<file path="src/rtl/block_copy_dma.sv">
// -----------------------------------------------------------------------------
// block_copy_dma
//
// Word-by-word block copy engine for a ROWS x COLS array of 64-bit words.
// A copy request (src, dst, length) is validated on start; accepted requests
// alternate one read cycle and one write cycle per word (2 cycles/word).
// Addresses are {row[63:32], col[31:0]} and advance column-first, wrapping
// into the next row at the end of each row.
//
// Ports
//   clk            in   clock, all state on posedge
//   rst            in   asynchronous active-high reset
//   start          in   one-cycle copy request (only honoured in IDLE)
//   src_addr       in   first source word {row, col}
//   dst_addr       in   first destination word {row, col}
//   length         in   number of words to copy
//   busy           out  transfer in progress (RD/WR/DONE)
//   done           out  one-cycle pulse on successful completion
//   error          out  one-cycle pulse on a rejected request
//   words_copied   out  words written in the current/last transfer
//   mem_address    out  word address to data memory (0 when idle)
//   mem_writeData  out  write data to data memory (0 unless writing)
//   mem_read       out  read strobe
//   mem_write      out  write strobe
//   mem_readData   in   read result, valid in the cycle after mem_read
// -----------------------------------------------------------------------------
module block_copy_dma #(
    parameter int ROWS = 32,
    parameter int COLS = 32,
    parameter int LW   = 11
) (
    input  logic          clk,
    input  logic          rst,
    input  logic          start,
    input  logic [63:0]   src_addr,
    input  logic [63:0]   dst_addr,
    input  logic [LW-1:0] length,
    output logic          busy,
    output logic          done,
    output logic          error,
    output logic [LW-1:0] words_copied,
    output logic [63:0]   mem_address,
    output logic [63:0]   mem_writeData,
    output logic          mem_read,
    output logic          mem_write,
    input  logic [63:0]   mem_readData
);

    typedef enum logic [2:0] {
        S_IDLE,
        S_RD,
        S_WR,
        S_DONE,
        S_ERR
    } state_t;

    localparam logic [63:0] TOTAL_WORDS = 64'(ROWS) * 64'(COLS);

    state_t        state_q;
    logic [63:0]   src_q;
    logic [63:0]   dst_q;
    logic [LW-1:0] len_q;
    logic [LW-1:0] words_q;
    logic          busy_q;
    logic          done_q;
    logic          error_q;
    logic          rd_q;
    logic          wr_q;
    logic [63:0]   addr_q;

    // Next-word pointers and request check, computed combinationally
    logic [63:0]   src_next_d;
    logic [63:0]   dst_next_d;
    logic [LW-1:0] words_inc_d;
    logic          req_ok_d;

    // True when the whole range [a, a+len) lies inside the array.
    function automatic logic range_ok(input logic [63:0] a, input logic [LW-1:0] len);
        logic [63:0] lin;
        if (a[63:32] >= 32'(ROWS) || a[31:0] >= 32'(COLS)) begin
            return 1'b0;
        end
        lin = 64'(a[63:32]) * 64'(COLS) + 64'(a[31:0]);
        return (lin + 64'(len)) <= TOTAL_WORDS;
    endfunction

    // Column-first increment with wrap into the next row.
    function automatic logic [63:0] advance(input logic [63:0] a);
        if (a[31:0] == 32'(COLS - 1)) begin
            return {a[63:32] + 32'd1, 32'd0};
        end
        return {a[63:32], a[31:0] + 32'd1};
    endfunction

    always_comb begin
        src_next_d  = advance(src_q);
        dst_next_d  = advance(dst_q);
        words_inc_d = words_q + LW'(1);
        req_ok_d    = range_ok(src_addr, length) && range_ok(dst_addr, length);
    end

    always_ff @(posedge clk or posedge rst) begin
        if (rst) begin
            state_q <= S_IDLE;
            src_q   <= '0;
            dst_q   <= '0;
            len_q   <= '0;
            words_q <= '0;
            busy_q  <= 1'b0;
            done_q  <= 1'b0;
            error_q <= 1'b0;
            rd_q    <= 1'b0;
            wr_q    <= 1'b0;
            addr_q  <= '0;
        end else begin
            // Status pulses last exactly one cycle unless re-armed below
            done_q  <= 1'b0;
            error_q <= 1'b0;
            case (state_q)
                S_IDLE: begin
                    if (start) begin
                        src_q   <= src_addr;
                        dst_q   <= dst_addr;
                        len_q   <= length;
                        words_q <= '0;
                        if (!req_ok_d) begin
                            state_q <= S_ERR;
                            error_q <= 1'b1;
                        end else if (length == '0) begin
                            state_q <= S_DONE;
                            done_q  <= 1'b1;
                            busy_q  <= 1'b1;
                        end else begin
                            state_q <= S_RD;
                            busy_q  <= 1'b1;
                            rd_q    <= 1'b1;
                            addr_q  <= src_addr;
                        end
                    end
                end
                S_RD: begin
                    state_q <= S_WR;
                    rd_q    <= 1'b0;
                    wr_q    <= 1'b1;
                    addr_q  <= dst_q;
                end
                S_WR: begin
                    wr_q    <= 1'b0;
                    words_q <= words_inc_d;
                    src_q   <= src_next_d;
                    dst_q   <= dst_next_d;
                    if (words_inc_d == len_q) begin
                        state_q <= S_DONE;
                        done_q  <= 1'b1;
                        addr_q  <= '0;
                    end else begin
                        state_q <= S_RD;
                        rd_q    <= 1'b1;
                        addr_q  <= src_next_d;
                    end
                end
                S_DONE: begin
                    state_q <= S_IDLE;
                    busy_q  <= 1'b0;
                end
                S_ERR: begin
                    state_q <= S_IDLE;
                end
                default: begin
                    state_q <= S_IDLE;
                    busy_q  <= 1'b0;
                    rd_q    <= 1'b0;
                    wr_q    <= 1'b0;
                    addr_q  <= '0;
                end
            endcase
        end
    end

    // Read data only arrives in the write cycle, so the write data path is a
    // gated pass-through rather than a register.
    assign mem_writeData = wr_q ? mem_readData : 64'd0;
    assign mem_address   = addr_q;
    assign mem_read      = rd_q;
    assign mem_write     = wr_q;
    assign busy          = busy_q;
    assign done          = done_q;
    assign error         = error_q;
    assign words_copied  = words_q;

endmodule

</file>
<file path="config.mk">
export PLATFORM = asap7
export DESIGN_NAME = block_copy_dma
export DESIGN_NICKNAME = d
export VERILOG_FILES = /design/src/rtl/block_copy_dma.sv
export SDC_FILE = /design/constraint.sdc
export NUM_CORES = 1
export LEC_CHECK = 0
export ABC_AREA = 1
export BUFFER_PORTS_ARGS = -buffer_cell BUFx2_ASAP7_75t_R
export CAP_MARGIN = 20
export CORE_MARGIN = 0.5
export CORE_UTILIZATION = 50
export CORNER = TC
export CTS_CLUSTER_SIZE = 25
export DETAILED_ROUTE_END_ITERATION = 8
export PLACE_DENSITY = 0.73
export SLEW_MARGIN = 20
export SYNTH_ARGS = -nofsm -noshare
export SYNTH_HDL_FRONTEND = slang
export SYNTH_SLANG_ARGS = --single-unit
export TNS_END_PERCENT = 50
</file>
<file path="constraint.sdc">
# times in ps, capacitances in fF
create_clock -name clk -period 1240 [get_ports clk]
set_input_delay 248 -clock clk [delete_from_list [all_inputs] [get_ports clk]]
set_output_delay 248 -clock clk [all_outputs]
set_load 2 [all_outputs]
</file>
# Yosys cells after proc, flatten, opt, wreduce, memory -nomap -nowiden
# Cells that the tools add are included.
# totals
inputBits	206
register_bits	222
output_inout_bits	144
wordCells	102
# classes
muxes	46
n_reduce_logical	15
bitwise	2
n_addsub	9
n_eq_ne	12
magnitude_cmp	6
# op_table
cell	n
$mux W64	11
$pmux W64 S2	2
$pmux W64 S4	1
$add A32 B1 Y32 const B	4
$ge A32 B6 Y1 const B	4
$add A38 B11 Y39	2
$le A39 B11 Y1 const B	2
$add A37 B32 Y38	2
$eq A32 B5 Y1 const B	2
$pmux W11 S2	1
$mux W1	21
$add A11 B1 Y11 const B	1
$eq A11 B11 Y1	1
$logic_not A11 Y1	1
$mux W11	1
$ne A2 B2 Y1 const B	5
$pmux W3 S3	1
$eq A3 B2 Y1 const B	2
$mux W3	2
$pmux W1 S2	3
$reduce_and A3 Y1	2
$reduce_or A3 Y1	2
$reduce_and A5 Y1	1
$mux W2	2
11 further kinds	14

# Logic depth before layout (Yosys ltp)
# Gate-level depths: netlist of the first run.
# depth
ltp_word	8
mapped_depth	20
depth_no_buf	18

# Worst setup path before layout of the first run
# Ideal clock, no wire load.
# synth_timing
path_type	input-to-reg
startpoint	in length[10]
endpoint	reg addr_q[19], in the netlist mem_address[19]
path_slack_ps	546.6
path_stages	17
t_required_ps	1213.1
arrival_ps	666.5
path_buffers	1
setup_time_ps	26.9
cell_sequence	INVx1 -> FAx1 -> XNOR2x2 -> INVx1 -> NOR2x1 -> AO21x1 -> INVx1 -> OAI21x1 -> XOR2x2 -> OR2x2 -> NOR3x1 -> NAND3x1 -> NOR2x2 -> AOI21x1 -> NOR2x2 -> BUFx6f -> OAI21x1
# synth_via
elab_chain_cells	6
word_cells_on_any_way	11
cone_classes	add/sub (2); order compare (2); eq/ne (2); mux (2); reduce/logical (3)
# synth_rtl
element	line_no	source
start: declaration	37	input logic [LW-1:0] length,
$add A38 B11 Y39	84	return (lin + 64'(len)) <= TOTAL_WORDS;
$le A39 B11 Y1	84	
$mux W1	83	lin = 64'(a[63:32]) * 64'(COLS) + 64'(a[31:0]);
$logic_and A1 B1 Y1	99	req_ok_d = range_ok(src_addr, length) && range_ok(dst_addr, length);
$ne A2 B2 Y1 (no line)	-	
$reduce_and A4 Y1 (no line) (*)	-	
end signal: assignment	137	addr_q <= src_addr;
end signal: assignment	145	addr_q <= dst_q;
end signal: assignment	159	addr_q <= src_next_d;
end: declaration	69	logic [63:0] addr_q;
# Every way passes the cells marked *; elsewhere a longest branch is shown, timed or not.
# A chain may end at the register's enable or synchronous reset.

# Worst setup path in the final report of the first run
# layout_timing
startpoint	in length[8]
endpoint	reg addr_q[6], in the netlist mem_address[6]
# The elaborated chain is that of the path after synthesis.

==> impl_metrics.py, run 1 <==
metrics = {
    "run_status": {
        "outcome": "complete, no violations",
    },
    "cts": {
        "post_cts_resized": 0,
        "cts_num_sinks": 222,
        "cts_buffers": 15,
        "cts_root_buf": "BUFx8",
        "clk_pin_slew_ps": 17,
        "cts_setup_buffers": 0,
        "clk_latency_ps": 90,
        "cts_tree": "built",
        "clk_path_buf_depth": 3,
        "postCtsHoldBufs": 0,
        "cts-htree-levels": 1,
    },
    "critical_path": {
        "cp_top_family": "simple AND/OR/NAND/NOR gates",
        "crit_cells": 19,
        "crit_type": "in2reg",
        "end_kind": "flop",
        "cp_max_fo": 37,
        "cp_common_cell": "NAND2x1",
        "worstReg2RegStart": "state_q[1]$_DFFE_PP0P_",
        "critical_path.startpoint_type": "input port",
        "timing.critical_path.buf_inv": 3,
        "rrSetupSlack_ps": 469,
        "r2r_cells": 11,
        "cp.required_ps": 1304,
        "crit_start": "length[8]",
        "crit_end": "mem_address[6]$_DFFE_PP0P_",
        "crit_chain": "BUFx2 -> FAx1 -> XOR2x2 -> AND2x2 -> AND3x1 -> AOI21x1 -> NOR2x1 -> NOR2x1 -> INVx2 -> NAND2x2 -> OA21x2 -> NAND2x1 -> NAND3x1 -> NOR2x2 -> AOI21x1 -> NOR2x2 -> BUFx6f -> NAND2x1 -> NAND2x1",
        "crit_slowest_cell": "NOR2x2",
        "worstReg2RegEnd": "mem_address[62]$_DFFE_PP0P_",
        "cp_slowest_stage_delay_ps": 77,
        "worstPathArrival_ps": 849,
    },
    "global_route": {
        "grt_use_total_pct": 15.7,
        "grt_pass1_vias": 21000,
        "grt_pass1_wl_um": 12000,
        "grt_max_degree": 144,
        "gr-total-overflow": 0,
    },
    "worst_hold_path": {
        "hp-class": "reg2reg",
    },
    "final_layout": {
        "final_area_um2": 327,
        "finalNetCount": 3052,
        "fill_cells": 3018,
        "syn_to_final_growth_pct": 14.1,
        "layout-drive-gt1-share_pct": 28.4,
        "final_common_cell": "BUFx2",
        "register_area_um2": 84.2,
        "final_cell_mix": "BUFx2 (353), INVx1 (327), NAND2x1 (222), DFFASRHQNx1 (222), TIEHIx1 (222)",
        "antenna_cells": 0,
        "multi_input_area_um2": 179,
        "fin_cells": 3018,
    },
    "logic_synthesis": {
        "synth.distinct_cells": 43,
        "ys.flop_type": "DFFASRHQNx1",
        "avgSynthCellArea_um2": 0.123,
        "synth-seq-cells": 222,
        "ys_seq_area_share_pct": 29.4,
        "synth-async-reset-ratio_pct": 100,
        "syn_area_um2": 287,
        "yosysWarnings": 1,
        "syn_inst": 2335,
    },
    "placement": {
        "place_area_um2": 320,
        "gp_congestion": 0.675,
        "dp_hpwl_um": 6610,
        "io_buffers": 349,
        "dp_cells": 2989,
    },
    "power_and_ir_drop": {
        "power_uw": 663,
        "ir_drop_v": 0.00100,
        "p_per_area_mw_per_mm2": 2030,
        "leakagePower_uw": 0.241,
    },
    "routing": {
        "vias": 24100,
        "wl_um": 8360,
        "drt_iter0_drc": 662,
        "route.detailed.drc": 0,
        "dr.pass1.iters": 5,
        "routedWlPerCell_um": 2.77,
        "ant_nets": 0,
        "avgViaCountPerCell": 7.99,
    },
    "sta": {
        "hold_viol": 0,
        "tightest_slew_ps": 308,
        "finalCriticalPeriod_ps": 784,
        "finalCritPeriodShare_pct": 63.3,
        "fmax_ghz": 1.27,
        "rsz0062_at_grt": "no",
        "setup_viol": 0,
        "fin_setup_tns_ps": 0,
        "finalClockSkew_ps": 10.9,
        "maxSlewViolCount": 0,
        "max_slew_margin_pct": 3.83,
        "holdWs_ps": 56.5,
    },
    "die": {
        "io_pins": 350,
        "start_util_pct": 50.6,
        "die-area_um2": 622,
        "die_w_um": 24.9,
        "num_rows": 88,
        "die_y_um": 24.9,
        "core_region_area_um2": 567,
    },
    "flow_run": {
        "maxCapViolations": 0,
    },
}
==> power by group <==
part	internal (µW)	switching, µW
clock network	89.5	81.0
logic	110	155
registers	198	29.1
==> logic make-up (layout without fill, tap and decap cells) <==
| logic type | Yosys count | after routing | share of synthesized area (%) |
|---|---|---|---|
| compound gates | 691 | 691 | 27.7 |
| xor+xnor | 116 | 116 | 6.49 |
| fa+ha+maj | 15 | 15 | 1.02 |
| buf+inv | 444 | 730 | 8.14 |
| flops | 222 | 222 | 29.4 |
| other cells | 1 | 222 | 0.0153 |
| simple gates | 846 | 846 | 27.3 |
==> synth_stat cells, types with 2 or more instances <==
| cell type | instances | area, µm² |
|---|---|---|
| AO32x1 | 19 | 2.22 |
| INVx2 | 4 | 0.233 |
| INVx1 | 333 | 14.6 |
| OR2x2 | 8 | 0.700 |
| AO221x1 | 3 | 0.437 |
| AOI22x1 | 110 | 16.0 |
| OA22x2 | 34 | 4.96 |
| XOR2x2 | 91 | 14.6 |
| NOR3x1 | 7 | 1.12 |
| XNOR2x2 | 25 | 4.01 |
| AND2x4 | 3 | 0.437 |
| AND2x2 | 164 | 14.3 |
| OA21x2 | 64 | 6.53 |
| AND4x1 | 39 | 3.98 |
| NAND2x1 | 222 | 19.4 |
| AOI21x1 | 124 | 14.5 |
| MAJx2 | 2 | 0.262 |
| AO22x1 | 16 | 2.10 |
| AND3x1 | 62 | 5.42 |
| OR3x1 | 62 | 5.42 |
| DFFASRHQNx1 | 222 | 84.2 |
| BUFx2 | 92 | 6.71 |
| BUFx4 | 2 | 0.204 |
| OR4x1 | 21 | 2.14 |
| OAI22x1 | 8 | 1.17 |
| NOR2x1 | 210 | 18.4 |
| BUFx3 | 4 | 0.350 |
| AND5x1 | 14 | 1.63 |
| OR5x1 | 6 | 0.700 |
| OAI21x1 | 126 | 14.7 |
| AO21x1 | 178 | 15.6 |
| NOR2x2 | 3 | 0.437 |
| BUFx6f | 8 | 1.17 |
| NAND3x1 | 21 | 3.37 |
| AOI211x1 | 2 | 0.350 |
| NAND2x2 | 2 | 0.292 |
| FAx1 | 13 | 2.65 |
| OA211x2 | 6 | 0.700 |
==> flip-flops by register name (all words and copies together), names as in the netlist <==
name	flops
len_q	11
words_copied	11
dst_q	64
mem_read	1
state_q	3
mem_write	1
error	1
busy	1
mem_address	64
src_q	64
done	1
==> area by class of cell <==
type | instances | area share [%]
Multi-Input combinational cell | 1668 | 54.8
Sequential cell | 222 | 25.7
Timing Repair Buffer | 367 | 8.60
Inverter | 337 | 4.57
Tie cell | 222 | 2.97
Clock buffer | 22 | 1.60
Tap cell | 176 | 1.57
Clock inverter | 4 | 0.192
==> stage by stage <==
step                util (%)  setup slack, ps
finish                  57.7              456
global route            57.7              443
CTS                     57.5              472
detailed placement      56.5              381
global placement        56.5              395
floorplan                  -              382
==> how the worst min path moves through the flow <==
| stage | cells after the start | slack, ps | start | to |
|---|---|---|---|---|
| after floorplan | 1 | 55 | mem_address[50]$_DFFE_PP0P_ | mem_address[50]$_DFFE_PP0P_ |
| after global placement | 1 | 57 | mem_address[12]$_DFFE_PP0P_ | mem_address[12]$_DFFE_PP0P_ |
| after detailed placement | 1 | 57 | mem_address[22]$_DFFE_PP0P_ | mem_address[22]$_DFFE_PP0P_ |
| after CTS | 1 | 57 | mem_address[11]$_DFFE_PP0P_ | mem_address[11]$_DFFE_PP0P_ |
| after global routing | 1 | 58 | mem_address[11]$_DFFE_PP0P_ | mem_address[11]$_DFFE_PP0P_ |
| final | 1 | 57 | mem_address[11]$_DFFE_PP0P_ | mem_address[11]$_DFFE_PP0P_ |
==> routing by layer <==
layer | up-vias | GRT usage [%] | wire length, µm
M7 | - | 0 | 0
M6 | 0 | 0.247 | 13
M5 | 4 | 3.61 | 339
M4 | 299 | 5.10 | 1300
M3 | 2102 | 32.1 | 4020
M2 | 13100 | 35.8 | 2690
M1 | 8565 | - | -
Note: power is estimated with default switching activity, not from simulation.
==> run 2, diff against run 1 <==
==> constraint.sdc (replaced) <==
# times in ps, capacitances in fF
create_clock -name clk -period 811 [get_ports clk]
set_input_delay 162.2 -clock clk [delete_from_list [all_inputs] [get_ports clk]]
set_output_delay 162.2 -clock clk [all_outputs]
set_load 2 [all_outputs]
==> impl_metrics.py, run 2 (synthesized netlist as in run 1, its figures left out) <==
metrics = {
    "run_status": {
        "outcome": "complete, no violations",
    },
    "die": {
        "die_w_um": 24.9,
        "die-area_um2": 622,
        "num_rows": 88,
        "start_util_pct": 50.6,
        "die_y_um": 24.9,
        "io_pins": 350,
        "core_region_area_um2": 567,
    },
    "routing": {
        "avgViaCountPerCell": 8.00,
        "vias": 24100,
        "dr.pass1.iters": 4,
        "drt-m2-wl_um": 2700,
        "route.detailed.drc": 0,
        "drt_iter0_drc": 537,
        "m3_wirelength_um": 4020,
        "routedWlPerCell_um": 2.79,
        "wl_um": 8430,
        "ant_nets": 0,
        "wl_m4_um": 1370,
    },
    "critical_path": {
        "worstPathArrival_ps": 707,
        "rrSetupSlack_ps": 237,
        "cp_max_fo": 23,
        "end_kind": "flop",
        "crit_end": "mem_address[23]$_DFFE_PP0P_",
        "cp_common_cell": "NAND2x1",
        "worstReg2RegStart": "words_copied[0]$_DFFE_PP0P_",
        "crit_cells": 19,
        "crit_start": "length[8]",
        "timing.critical_path.buf_inv": 3,
        "crit_type": "in2reg",
        "cp_top_family": "simple AND/OR/NAND/NOR gates",
        "cp_slowest_stage_delay_ps": 73,
        "crit_slowest_cell": "FAx1",
        "crit_chain": "BUFx2 -> FAx1 -> XOR2x2 -> AND2x2 -> AND3x1 -> AOI21x1 -> NOR2x1 -> NOR2x1 -> INVx2 -> NAND2x2 -> OA21x2 -> NAND2x1 -> NAND3x1 -> NOR2x2 -> AOI21x1 -> NOR2x2 -> BUFx6f -> NAND2x1 -> NAND2x1",
        "r2r_cells": 14,
        "cp.required_ps": 876,
        "critical_path.startpoint_type": "input port",
        "worstReg2RegEnd": "state_q[1]$_DFFE_PP0P_",
    },
    "sta": {
        "finalClockSkew_ps": 8.96,
        "tightest_slew_ps": 255,
        "rsz0062_at_grt": "no",
        "finalCritPeriodShare_pct": 79.2,
        "fmax_ghz": 1.56,
        "maxSlewViolCount": 0,
        "finalCriticalPeriod_ps": 642,
        "max_slew_margin_pct": 20.3,
        "setup_viol": 0,
        "hold_viol": 0,
        "fin_setup_tns_ps": 0,
    },
    "global_route": {
        "grt_use_total_pct": 16.0,
        "gr-total-overflow": 0,
        "grt_pass1_wl_um": 12200,
        "grt_pass1_vias": 21100,
        "grt_max_degree": 108,
    },
    "final_layout": {
        "antenna_cells": 0,
        "final_area_um2": 327,
        "final_common_cell": "BUFx2",
        "final_cell_mix": "BUFx2 (349), INVx1 (327), NAND2x1 (222), DFFASRHQNx1 (222), TIEHIx1 (222)",
        "finalNetCount": 3054,
        "layout-drive-gt1-share_pct": 28.4,
        "syn_to_final_growth_pct": 14.1,
        "fill_cells": 3067,
    },
    "power_and_ir_drop": {
        "power_frac_clock_pct": 26.6,
        "p_per_area_mw_per_mm2": 3140,
        "seqPwrFrac_pct": 33.9,
        "p_comb_share_pct": 39.5,
        "power.switching_uw": 409,
        "leakagePower_uw": 0.242,
        "p_int_uw": 617,
        "p_sw_share_pct": 39.8,
        "ir_drop_v": 0.00160,
    },
    "cts": {
        "cts_tree": "built",
        "cts_num_sinks": 222,
        "clk_latency_ps": 88,
        "cts_buffers": 15,
        "clk_pin_slew_ps": 17,
        "postCtsHoldBufs": 0,
        "clk_path_buf_depth": 3,
        "cts_root_buf": "BUFx8",
        "post_cts_resized": 0,
        "cts-htree-levels": 1,
        "cts_setup_buffers": 0,
    },
    "placement": {
        "gp_congestion": 0.662,
        "dp_hpwl_um": 6740,
        "io_buffers": 349,
        "place_area_um2": 320,
    },
    "flow_run": {
        "maxCapViolations": 0,
    },
    "worst_hold_path": {
        "hp-class": "reg2reg",
    },
}
==> run 2: changes by cell type in the layout (fill, tap and decap cells not counted), sizes merged <==
cell     before  now
BUF         389  390
CKINVDC       1    0
INV         340  342
==> run 2: metrics by stage <==
stage	hold WS (ps)	total power, µW	cells	setup slack (ps)	utilization (%)
global route	58.7	1060	3020	155	57.7
global placement	57.1	747	2992	96.1	56.5
detailed placement	56.8	752	2992	90.3	56.5
floorplan	54.7	671	2556	38.5	-
CTS	57.1	1020	3018	180	57.6
finish	57.5	1030	3020	169	57.7
==> run 2: how the worst min path moves through the flow <==
stage / start / endpoint / cells past startpoint
finish: mem_address[14]$_DFFE_PP0P_ / mem_address[14]$_DFFE_PP0P_ / 1
global route: mem_address[20]$_DFFE_PP0P_ / mem_address[20]$_DFFE_PP0P_ / 1
CTS: mem_address[20]$_DFFE_PP0P_ / mem_address[20]$_DFFE_PP0P_ / 1
detailed placement: mem_address[22]$_DFFE_PP0P_ / mem_address[22]$_DFFE_PP0P_ / 1
global placement: mem_address[21]$_DFFE_PP0P_ / mem_address[21]$_DFFE_PP0P_ / 1
floorplan: mem_address[50]$_DFFE_PP0P_ / mem_address[50]$_DFFE_PP0P_ / 1
==> run 2: metal layers <==
layer | GRT usage, % | up-vias | share of wire [%]
M7 | 0 | - | 0
M6 | 0 | 0 | 0
M5 | 3.65 | 0 | 4.0
M4 | 4.98 | 263 | 16
M3 | 32.3 | 2132 | 48
M2 | 37.1 | 13200 | 32
M1 | - | 8568 | -
==> run 2: power groups by stage <==
stage	clock network, µW	logic [µW]	registers (µW)
floorplan	0	325	346
global placement	0	395	352
detailed placement	0	399	353
CTS	274	400	347
global route	283	422	350
finish	273	406	348
==> run 2: cell type report <==
type | count | area (µm²) | area share [%]
Clock inverter | 5 | 0.510 | 0.156
Clock buffer | 21 | 5.54 | 1.69
Multi-Input combinational cell | 1668 | 179 | 54.8
Tie cell | 222 | 9.71 | 2.97
Inverter | 337 | 15.0 | 4.57
Timing Repair Buffer | 369 | 27.9 | 8.53
Tap cell | 176 | 5.13 | 1.57
Sequential cell | 222 | 84.2 | 25.7
==> run 2: worst reg2reg max path, stage by stage, from the launching register on <==
cell	delay (ps)
DFFASRHQNx1	76
INVx1	25
AND3x1	39
NAND2x1	19
NOR2x1	20
AND3x1	38
NAND2x1	21
OR3x1	33
XOR2x2	36
XNOR2x2	36
NOR3x1	19
BUFx3	81
NAND2x1	57
AND2x2	38
AOI21x1	12
